### src/rtl/seq_det_pkg.sv
// Shared types and elaboration-time helpers for the parametrised serial pattern detector.
// Builds the KMP prefix-automaton transition table from the pattern.
package seq_det_pkg;

  localparam int MAX_W   = 16;
  localparam int ST_BITS = 5;

  // tab[state][x] -> next state; row MAX_W is only meaningful up to the pattern length
  typedef logic [MAX_W:0][1:0][ST_BITS-1:0] nxt_tab_t;

  function automatic int calc_sw(input int w);
    return $clog2(w + 1);
  endfunction

  function automatic logic pat_bit(input logic [MAX_W-1:0] pat, input int w, input int i);
    return pat[w-1-i];
  endfunction

  // Row w (accept state) holds the overlapping exit; the non-overlapping exit reuses row 0.
  function automatic nxt_tab_t build_tab(input int w, input logic [MAX_W-1:0] pat);
    nxt_tab_t tab;
    int       pi_arr [0:MAX_W];
    int       k;
    tab = '0;
    for (int i = 0; i <= MAX_W; i++) pi_arr[i] = 0;
    k = 0;
    for (int i = 1; i < w; i++) begin
      while (k > 0 && pat_bit(pat, w, i) != pat_bit(pat, w, k)) k = pi_arr[k];
      if (pat_bit(pat, w, i) == pat_bit(pat, w, k)) k++;
      pi_arr[i+1] = k;
    end
    for (int s = 0; s <= w; s++) begin
      for (int b = 0; b < 2; b++) begin
        if (s < w && 1'(b) == pat_bit(pat, w, s)) tab[s][b] = ST_BITS'(s + 1);
        else if (s == 0) tab[s][b] = '0;
        else tab[s][b] = tab[pi_arr[s]][b];
      end
    end
    return tab;
  endfunction

endpackage

### src/rtl/seq_det_next.sv
// Combinational next-state lookup for the pattern detector; the table is a constant
// built at elaboration, so this reduces to a small ROM-like decode on (state, x, overlap).
module seq_det_next
  import seq_det_pkg::*;
#(
  parameter int                PAT_W   = 4,
  parameter logic [PAT_W-1:0]  PATTERN = 4'b1101,
  parameter int                SW      = 3
) (
  input  logic [SW-1:0] state_i,
  input  logic          x_i,
  input  logic          overlap_i,
  output logic [SW-1:0] state_o
);

  localparam nxt_tab_t TAB = build_tab(PAT_W, 16'(PATTERN));

  logic [ST_BITS-1:0] idx;

  always_comb begin
    idx = ST_BITS'(state_i);
    if (state_i == SW'(PAT_W) && !overlap_i) idx = '0;
    state_o = SW'(TAB[idx][x_i]);
  end

endmodule

### src/rtl/seq_detect_machine.sv
// Serial pattern detector with Moore match flag and saturating match counter.
// Optional macro SEQ_DET_HIST_EN adds HIST, the last PAT_W sampled bits (newest in bit 0).
module seq_detect_machine
  import seq_det_pkg::*;
#(
  parameter int               PAT_W   = 4,
  parameter logic [PAT_W-1:0] PATTERN = 4'b1101,
  parameter int               CNT_W   = 8,
  localparam int              SW      = calc_sw(PAT_W)
) (
  input  logic             CLK,
  input  logic             RESET,
  input  logic             x,
  input  logic             en,
  input  logic             overlap,
  output logic             F,
  output logic [SW-1:0]    S,
  output logic [CNT_W-1:0] MATCH_CNT
`ifdef SEQ_DET_HIST_EN
  ,
  output logic [PAT_W-1:0] HIST
`endif
);

  logic [SW-1:0]    s_q, s_d;
  logic             f_q;
  logic [CNT_W-1:0] cnt_q;

  seq_det_next #(
    .PAT_W  (PAT_W),
    .PATTERN(PATTERN),
    .SW     (SW)
  ) u_next (
    .state_i  (s_q),
    .x_i      (x),
    .overlap_i(overlap),
    .state_o  (s_d)
  );

  // F is registered from the next state so it always equals (S == PAT_W)
  always_ff @(posedge CLK) begin
    if (!RESET) begin
      s_q   <= '0;
      f_q   <= 1'b0;
      cnt_q <= '0;
    end else if (en) begin
      s_q <= s_d;
      f_q <= (s_d == SW'(PAT_W));
      if (s_d == SW'(PAT_W) && cnt_q != {CNT_W{1'b1}}) cnt_q <= cnt_q + 1'b1;
    end
  end

`ifdef SEQ_DET_HIST_EN
  logic [PAT_W-1:0] hist_q;

  always_ff @(posedge CLK) begin
    if (!RESET) hist_q <= '0;
    else if (en) hist_q <= {hist_q[PAT_W-2:0], x};
  end

  assign HIST = hist_q;
`endif

  assign S         = s_q;
  assign F         = f_q;
  assign MATCH_CNT = cnt_q;

endmodule

### config.mk
export PLATFORM = ihp-sg13g2
export DESIGN_NAME = seq_detect_machine
export DESIGN_NICKNAME = d
export VERILOG_FILES = /design/src/rtl/seq_det_pkg.sv /design/src/rtl/seq_det_next.sv /design/src/rtl/seq_detect_machine.sv
export SDC_FILE = /design/constraint.sdc
export NUM_CORES = 1
export LEC_CHECK = 0
export BUFFER_PORTS_ARGS = -buffer_cell sg13g2_buf_2
export CAP_MARGIN = 40
export CORE_AREA = 25 25 88 91
export DETAILED_ROUTE_END_ITERATION = 8
export DIE_AREA = 0 0 113 116
export GPL_ROUTABILITY_DRIVEN = 0
export PLACE_DENSITY = 0.51
export SLEW_MARGIN = 20
export SYNTH_ARGS = -nofsm -noshare
export SYNTH_HDL_FRONTEND = slang
export SYNTH_SLANG_ARGS = --single-unit
export TNS_END_PERCENT = 30
### constraint.sdc
create_clock -name CLK -period 1.05 [get_ports CLK]
set_clock_uncertainty 0.1 [all_clocks]
set_input_delay 0.0525 -clock CLK [delete_from_list [all_inputs] [get_ports CLK]]
set_output_delay 0.0525 -clock CLK [all_outputs]
set_load 0.03 [all_outputs]
== Word level (Yosys, flattened, before mapping) ==
Memories as Yosys holds them, arrays and structs flattened.
Cells that the tools add are included.
W data, S select, Z words.

* Equality and inequality tests: 3
* Muxes and demuxes: 4
* $lt $le $gt $ge: 2
* $add $sub $neg: 1
* Reduce and logical (&&, ||, !) cells: 4

{| class="wikitable"
|+ Operators by type and width
! operator !! count
|-
| $mux W3 || 3
|-
| $add A8 B1 Y8 const B || 1
|-
| $mux W8 || 1
|-
| $ne A8 B8 Y1 const B || 1
|-
| $eq A3 B3 Y1 const B || 2
|-
| $lt A3 B6 Y1 const B || 1
|-
| $logic_and A1 B1 Y1 || 2
|-
| $lt A1 B2 Y1 const B || 1
|-
| $reduce_and A2 Y1 || 1
|-
| $logic_not A1 Y1 || 1
|}

* Memory bits (read-only): 320
* Memories: 1
* Register bits after elaboration: 12
* Bits of input ports: 5
* Logic and storage cells: 18

{| class="wikitable"
|+ Memory list
! memory !! words !! width !! rd ports !! clocked after Yosys merged registers in !! wr ports !! RTL line !! source
|-
| (name not given) || 32 || 10 || 1 || 0 || 0 || seq_det_next.sv:23 || <nowiki>state_o = SW'(TAB[idx][x_i]);</nowiki>
|}

== Longest topological paths before layout ==
Gate-level depths: netlist (run 1).

* Word-level depth: 10
* Depth in mapped cells: 5
* Mapped depth without buffers: 4

== By module ==
A second synthesis (run 1) with hierarchy kept.

* Cells, all modules: 76
* Area, all modules: 1,190.1 µm²

{| class="wikitable"
|+ Modules (own cells, without submodules)
! module !! times used !! cells each !! seq. area each (µm²) !! area each (µm²)
|-
| seq_detect_machine || 1 || 64 || 587.9 || 1,079.5
|-
| seq_det_next || 1 || 12 || 0.0 || 110.6
|}

== Worst setup path before layout (run 1) ==
Ideal clock, no wire load.

* Path kind: reg-to-reg
* From: register s_q[1], in the netlist S[1]
* To: register cnt_q[5], in the netlist MATCH_CNT[5]
* Slack: -0.075 ns
* Stages on the path, launching flop included: 5
* Library setup time: 0.119 ns
* Data required time: 0.831 ns
* Buffers on the path: 0
* Arrival time: 0.906 ns
* Path through: dfrbpq_1 nand2_1 nor4_1 nand3_1 nor2b_1

* Word-level cells in the longest chain between the ends: 10

{| class="wikitable"
|+ Ends and longest elaborated chain
! element !! RTL line !! source
|-
| start, declared || seq_detect_machine.sv:25 || <nowiki>logic [SW-1:0] s_q, s_d;</nowiki>
|-
| start signal, assigned || seq_detect_machine.sv:43 || <nowiki>s_q <= '0;</nowiki>
|-
| start signal, assigned || seq_detect_machine.sv:47 || <nowiki>s_q <= s_d;</nowiki>
|-
| $eq A3 B3 Y1 || seq_det_next.sv:22 || <nowiki>if (state_i == SW'(PAT_W) && !overlap_i) idx = '0;</nowiki>
|-
| $logic_and A1 B1 Y1 || seq_det_next.sv:22 ||
|-
| $mux W3 * || seq_det_next.sv:22 ||
|-
| $mem_v2 Z32 W10 * || -- ||
|-
| $mux W8 (implied by the code) * || seq_det_next.sv:23 ||
|-
| $mux W3 (implied by the code) * (2 in a row) || seq_det_next.sv:23 ||
|-
| $eq A3 B3 Y1 * || seq_detect_machine.sv:49 || <nowiki>if (s_d == SW'(PAT_W) && cnt_q != {CNT_W{1'b1}}) cnt_q <= cnt_q + 1'b1;</nowiki>
|-
| $logic_and A1 B1 Y1 * || seq_detect_machine.sv:49 ||
|-
| $reduce_and A2 Y1 (no line) * || -- ||
|-
| end signal, assigned || seq_detect_machine.sv:49 ||
|-
| end, declared || seq_detect_machine.sv:27 || <nowiki>logic [CNT_W-1:0] cnt_q;</nowiki>
|}

Every way passes the cells marked *; elsewhere a longest branch is shown, timed or not. The select of a mux whose other input is x is not followed.
A chain may end at the register's enable or synchronous reset.

== Worst setup path in the final report (run 1) ==
* From: register s_q[0], in the netlist S[0]
* To: register cnt_q[4], in the netlist MATCH_CNT[4]

The elaborated chain is that of the path after synthesis.

==> results of run 1 <==
==> routing by layer <==
layer   part of all wire  GRT usage  routed length, um  up-vias
Metal5                 0          0                  0        -
Metal4            0.0067          0                 15        0
Metal3              0.46    0.03947               1029        4
Metal2              0.54    0.06294               1210      260
Metal1                 -          -                  -      328
==> report_power, final <==
group	switching [mW]	internal, mW
Combinational	0.0336	0.0220
Clock	0.0877	0.0600
Sequential	0.00290	0.570
Total	0.124	0.652
==> critical path: cells and delay by family (launching register included) <==
kind | cells | cell delay, ns
simple gates | 3 | 0.34
flops | 1 | 0.22
compound gates | 1 | 0.14
buf+inv | 1 | 0.11
==> per-stage QoR <==
stage | setup slack, ns | instance area [sq um] | util | cells | hold WS [ns]
CTS | 0.0008504 | 1506 | 0.3756 | 112 | 0.04168
floorplan | 0.01237 | 1263 | - | 84 | 0.09288
global placement | 0.01673 | 1459 | 0.3638 | 107 | 0.2163
detailed placement | -0.006853 | 1459 | 0.3638 | 107 | 0.2104
finish | 0.01637 | 1517 | 0.3783 | 112 | 0.05160
global route | -0.06072 | 1517 | 0.3783 | 112 | 0.06649
==> layout make-up <==
| cell class | instances | area, sq um |
|---|---|---|
| Tie cell | 11 | 79.83 |
| Inverter | 3 | 16.33 |
| Clock buffer | 3 | 27.22 |
| Multi-Input combinational cell | 56 | 598.8 |
| Sequential cell | 11 | 549.8 |
| Clock inverter | 1 | 5.443 |
| Timing Repair Buffer | 27 | 239.5 |
| Fill cell | 269 | 2493 |
==> timing repair <==
action	in CTS	in global routing
resized for setup	0	1
setup buffers	1	0
pin swaps	0	3
endpoints found under the setup margin	7	8
==> synthesized netlist by cell type (all sizes together) <==
library cell,number,share of area
nand2b,4,0.031
nor3,3,0.035
a21o,1,0.011
a22oi,1,0.0092
nand4,1,0.0093
nand3,4,0.031
a21oi,2,0.015
nor4,4,0.046
nor2,2,0.012
and3,2,0.022
o21ai,7,0.054
buf,3,0.025
nor2b,6,0.046
nand3b,2,0.022
dfrbpq,11,0.46
nand2,6,0.037
or2,1,0.0077
and2,6,0.046
mux2,4,0.062
inv,3,0.014
tiehi,1,0.0062
==> cells by family after synthesis <==
family | share of synthesized area
AND/OR/NAND/NOR | 0.3457
AO/OA/AOI/OAI | 0.08948
flip-flops | 0.4583
buffers and inverters | 0.03858
multiplexers | 0.06173
other | 0.006173
==> registers in the layout (all words and copies together) (netlist names) <==
name and cells:
S 3, MATCH_CNT 8
==> cells in the final DEF, fill, tap and decap left out, drive strengths merged <==
cell,synthesis,routed
and3,2,2
a21o,1,1
dfrbpq,11,11
nor3,3,3
buf,3,30
nor2,2,2
a22oi,1,1
nor2b,6,6
nor4,4,4
mux2,4,4
nand2b,4,4
inv,3,4
or2,1,1
a21oi,2,2
nand3,4,4
nand4,1,1
tiehi,1,11
nand3b,2,2
nand2,6,6
o21ai,7,7
and2,6,6
==> path summary, 6_finish.rpt <==
path | startpoint | end | slack, ns
worst max register to register | S[0]$_SDFFE_PN0P_ | MATCH_CNT[4]$_SDFFE_PN0P_ | 0.02
worst max-delay path | S[0]$_SDFFE_PN0P_ | MATCH_CNT[4]$_SDFFE_PN0P_ | 0.02
worst min-delay path | en | S[1]$_SDFFE_PN0P_ | 0.05
worst min register to register | MATCH_CNT[7]$_SDFFE_PN0P_ | MATCH_CNT[7]$_SDFFE_PN0P_ | 0.23
==> run_results.csv, run 1 <==
group,metric,value,unit
global_route,grtUsageTotal,0.02505,
worst_setup_path,timing_worst_setup_path_type,"reg2reg",
clock_tree,clock-root-buffer,"buf_2",
route,drt_iter0_drc,51,
global_route,grt_pass1_wl,3484,um
route,dr.pass1.iters,4,
cells_and_area,area_growth,29.01,%
worst_setup_path,crit_path_end_kind,"register",
yosys,ys_types,24,
global_route,grt_max_degree,9,
die,row_count,17,
worst_setup_path,startpoint_type,"register",
clock_tree,clock_sinks,11,
die,io_pins,17,
worst_setup_path,slowest_delay,0.22,ns
clock_tree,htreeDepth,1,
route,drc_errors,0,
global_route,grt_pass1_vias,586,
worst_setup_path,crit_fanout,8,
sta,rsz0062_at_grt,"yes",
pwr,ir_drop,2.071,mV
clock_tree,insertion_delay,0.17,ns
die,tap_cells,0,
job,cap_violations,0,
die,start_util,0.2932,
hold_path,whs_path_depth,3,
route,antenna_left,0,
die,fp.dieH,116,um
route,vias_per_cell,5.286,
pwr,power_leakage,159.4,nW
cells_and_area,nets,118,
yosys,synth_seq_area_share,0.4583,
worst_setup_path,required,1.00,ns
sta,tns,0,ns
yosys,netlist_area,0.001176,sq mm
cells_and_area,n_antenna_cell,0,
global_route,grt-ovfl-total,0,
sta,fmax,0.9675,GHz
sta,relSlewSlack,0.9275,
yosys,postSynthAreaPerCell,15.89,sq um
die,core,0.004010,sq mm
sta,hold_viol,0,
yosys,synth-warning-count,1,
worst_setup_path,r2r_cells,5,
pwr,p_total,776.6,uW
worst_setup_path,cp_slowest_cell,"dfrbpq_2",
sta,final.period_utilization,0.9844,
route,wl_per_cell,20.13,um
clock_tree,cts_hold_buf,0,
pwr,p_per_area,512.0,mW/mm^2
worst_setup_path,critical_path.cell_chain,"nand3b_1 > buf_4 > nor3_2 > a21o_1 > and3_1",
sta,report.final.slew_viol_count,0,
clock_tree,cts_tree,"done",
clock_tree,numCtsBuffers,3,
sta,setup_viol,0,
worst_setup_path,critPathArrivalTime,0.98,ns
sta,fin_crit,1.034,ns
route,vias,592,
sta,drv_fanout,0,
clock_tree,path_clk_slew,0.07,ns
hold_path,hp-class,"in2reg",
route,finalWirelength,2255,um
run_status,outcome,"finished clean",
clock_tree,clockBufferDepth,2,
cells_and_area,drive_gt1_frac,0.2857,
global_route,antenna_found_initial,0,
die,dieArea,0.01311,sq mm
sta,worstMarginPinSlew,0.1817,ns
yosys,syn_inst,74,
placed_design,hpwl,1849,um
yosys,ys_ff_latch,11,
placed_design,portBuffers,16,
die,die_w,113,um
No activity file was read; power rests on OpenSTA's default activity.
==> run 2: changes to the inputs <==
- BUFFER_PORTS_ARGS: -buffer_cell sg13g2_buf_2 -> -buffer_cell sg13g2_buf_4
==> run_results.csv, run 2 (synthesis results as in run 1) <==
group,metric,value,unit
worst_setup_path,timing_worst_setup_path_type,"reg2reg",
hold_path,hp-class,"in2reg",
job,cap_violations,0,
sta,worstMarginPinSlew,0.1764,ns
die,dieArea,0.01311,sq mm
clock_tree,cts_tree,"done",
global_route,grt_pass1_wl,3902,um
sta,relSlewSlack,0.9296,
global_route,grt_max_degree,9,
die,core,0.004010,sq mm
die,io_pins,17,
clock_tree,clockBufferDepth,2,
cells_and_area,nets,122,
route,dr_wl_metal4,7,um
route,antenna_left,0,
worst_setup_path,critical_path.cell_chain,"nand3b_1 > buf_4 > nor4_2 > or2_1 > and3_1",
global_route,grt-ovfl-total,0,
sta,setup_viol,0,
worst_setup_path,crit_fanout,8,
sta,fin_crit,1.045,ns
route,metal3_wirelength,1088,um
cells_and_area,drive_gt1_frac,0.2759,
clock_tree,path_clk_slew,0.07,ns
die,fp.dieH,116,um
sta,report.final.slew_viol_count,0,
global_route,antenna_found_initial,0,
route,vias,618,
route,drc_errors,0,
cells_and_area,n_fill_cell,262,
worst_setup_path,startpoint_type,"register",
sta,hold_viol,0,
worst_setup_path,timing.rr.start,"S[2]$_SDFFE_PN0P_",
worst_setup_path,r2r_cells,5,
route,dr.pass1.iters,2,
clock_tree,clock_sinks,11,
route,wl_per_cell,21.02,um
sta,hold_slack,0.01007,ns
die,row_count,17,
pwr,p_per_area,479.6,mW/mm^2
cells_and_area,largest_reg_flops,8,
die,start_util,0.2932,
pwr,ir_drop,2.625,mV
clock_tree,numCtsBuffers,3,
worst_setup_path,critPathArrivalTime,1.00,ns
hold_path,holdCritStartpoint,"en",
sta,final.period_utilization,0.9956,
route,finalWirelength,2438,um
die,tap_cells,0,
global_route,grt_pass1_vias,652,
route,drt_iter0_drc,57,
clock_tree,clock-root-buffer,"buf_2",
placed_design,hpwl,1905,um
cells_and_area,layout_commonest_cell,"buf_4",
route,vias_per_cell,5.328,
global_route,grtUsageTotal,0.02763,
sta,drv_fanout,0,
sta,rsz0062_at_grt,"yes",
hold_path,whs_path_depth,3,
clock_tree,htreeDepth,1,
cells_and_area,multiInputGateArea,598.8,sq um
run_status,outcome,"finished clean",
worst_setup_path,crit_path_end_kind,"register",
pwr,power_leakage,154.9,nW
placed_design,portBuffers,16,
worst_setup_path,slowest_delay,0.20,ns
clock_tree,insertion_delay,0.17,ns
cells_and_area,utilization,0.4095,
sta,fmax,0.9566,GHz
cells_and_area,register_area,549.8,sq um
worst_setup_path,required,1.00,ns
worst_setup_path,crit_start,"S[2]$_SDFFE_PN0P_",
worst_setup_path,cp_slowest_cell,"dfrbpq_2",
cells_and_area,area_growth,39.66,%
route,wl_metal2,1342,um
cells_and_area,final_cell_mix,"18 x buf_4, 12 x buf_1, 11 x tiehi",
cells_and_area,n_antenna_cell,0,
die,die_w,113,um
run 2: changes by cell type in the layout (fill, tap and decap cells not counted):
cell / change
buf_1: +3
buf_4: +16
buf_2: -16
dlygate4sd3_1: +1
run 2: worst paths after layout:
check / to / slack (ns)
worst max register to register: MATCH_CNT[6]$_SDFFE_PN0P_ / 0.005
worst min register to register: MATCH_CNT[7]$_SDFFE_PN0P_ / 0.29
worst max-delay path: MATCH_CNT[6]$_SDFFE_PN0P_ / 0.005
worst min-delay path: S[1]$_SDFFE_PN0P_ / 0.01
run 2: report_power, final:
group / switching [mW] / internal [mW]
Clock: 0.0907 / 0.0601
Sequential: 0.00218 / 0.570
Combinational: 0.0350 / 0.0297
run 2: worst max-delay path: cells and delay by family (launching register included):
| family | cells | cell delay, ns |
|---|---|---|
| AND/OR/NAND/NOR | 4 | 0.51 |
| flip-flops | 1 | 0.20 |
| buffers and inverters | 1 | 0.11 |
run 2: per-stage QoR:
step                      cell area [sq um]  setup WS, ns   TNS [ns]  instances  total power [mW]
after floorplan                        1263       0.01237          0         84            0.6188
after global placement                 1560     -0.006202  -0.006202        109            0.6450
after detailed placement               1560      -0.05986   -0.05986        109            0.6453
after CTS                              1635     0.0009817          0        115            0.7946
after global routing                   1642      -0.04993    -0.2113        116            0.8201
final                                  1642      0.004604          0        116            0.7876
run 2: layer usage:
layer,vias up,share of wire,track usage
Metal1,336,-,-
Metal2,278,0.55,0.06962
Metal3,4,0.45,0.04339
Metal4,0,0.0029,0
Metal5,-,0,0
run 2: layout make-up:
cell class,count,area share
clock inverters,1,0.003315
repair buffers,31,0.2221
multi-input cells,56,0.3646
inverters,3,0.009945
tie cells,11,0.04862
flip-flops and latches,11,0.3348
clock buffers,3,0.01657
run 2: what timing repair did:
item	4_1_cts	5_1_grt
resized for setup	1	0
setup endpoints to repair	4	6
pin swaps	0	4
setup buffers	1	1
hold buffers	1	0
hold endpoints to repair	3	0
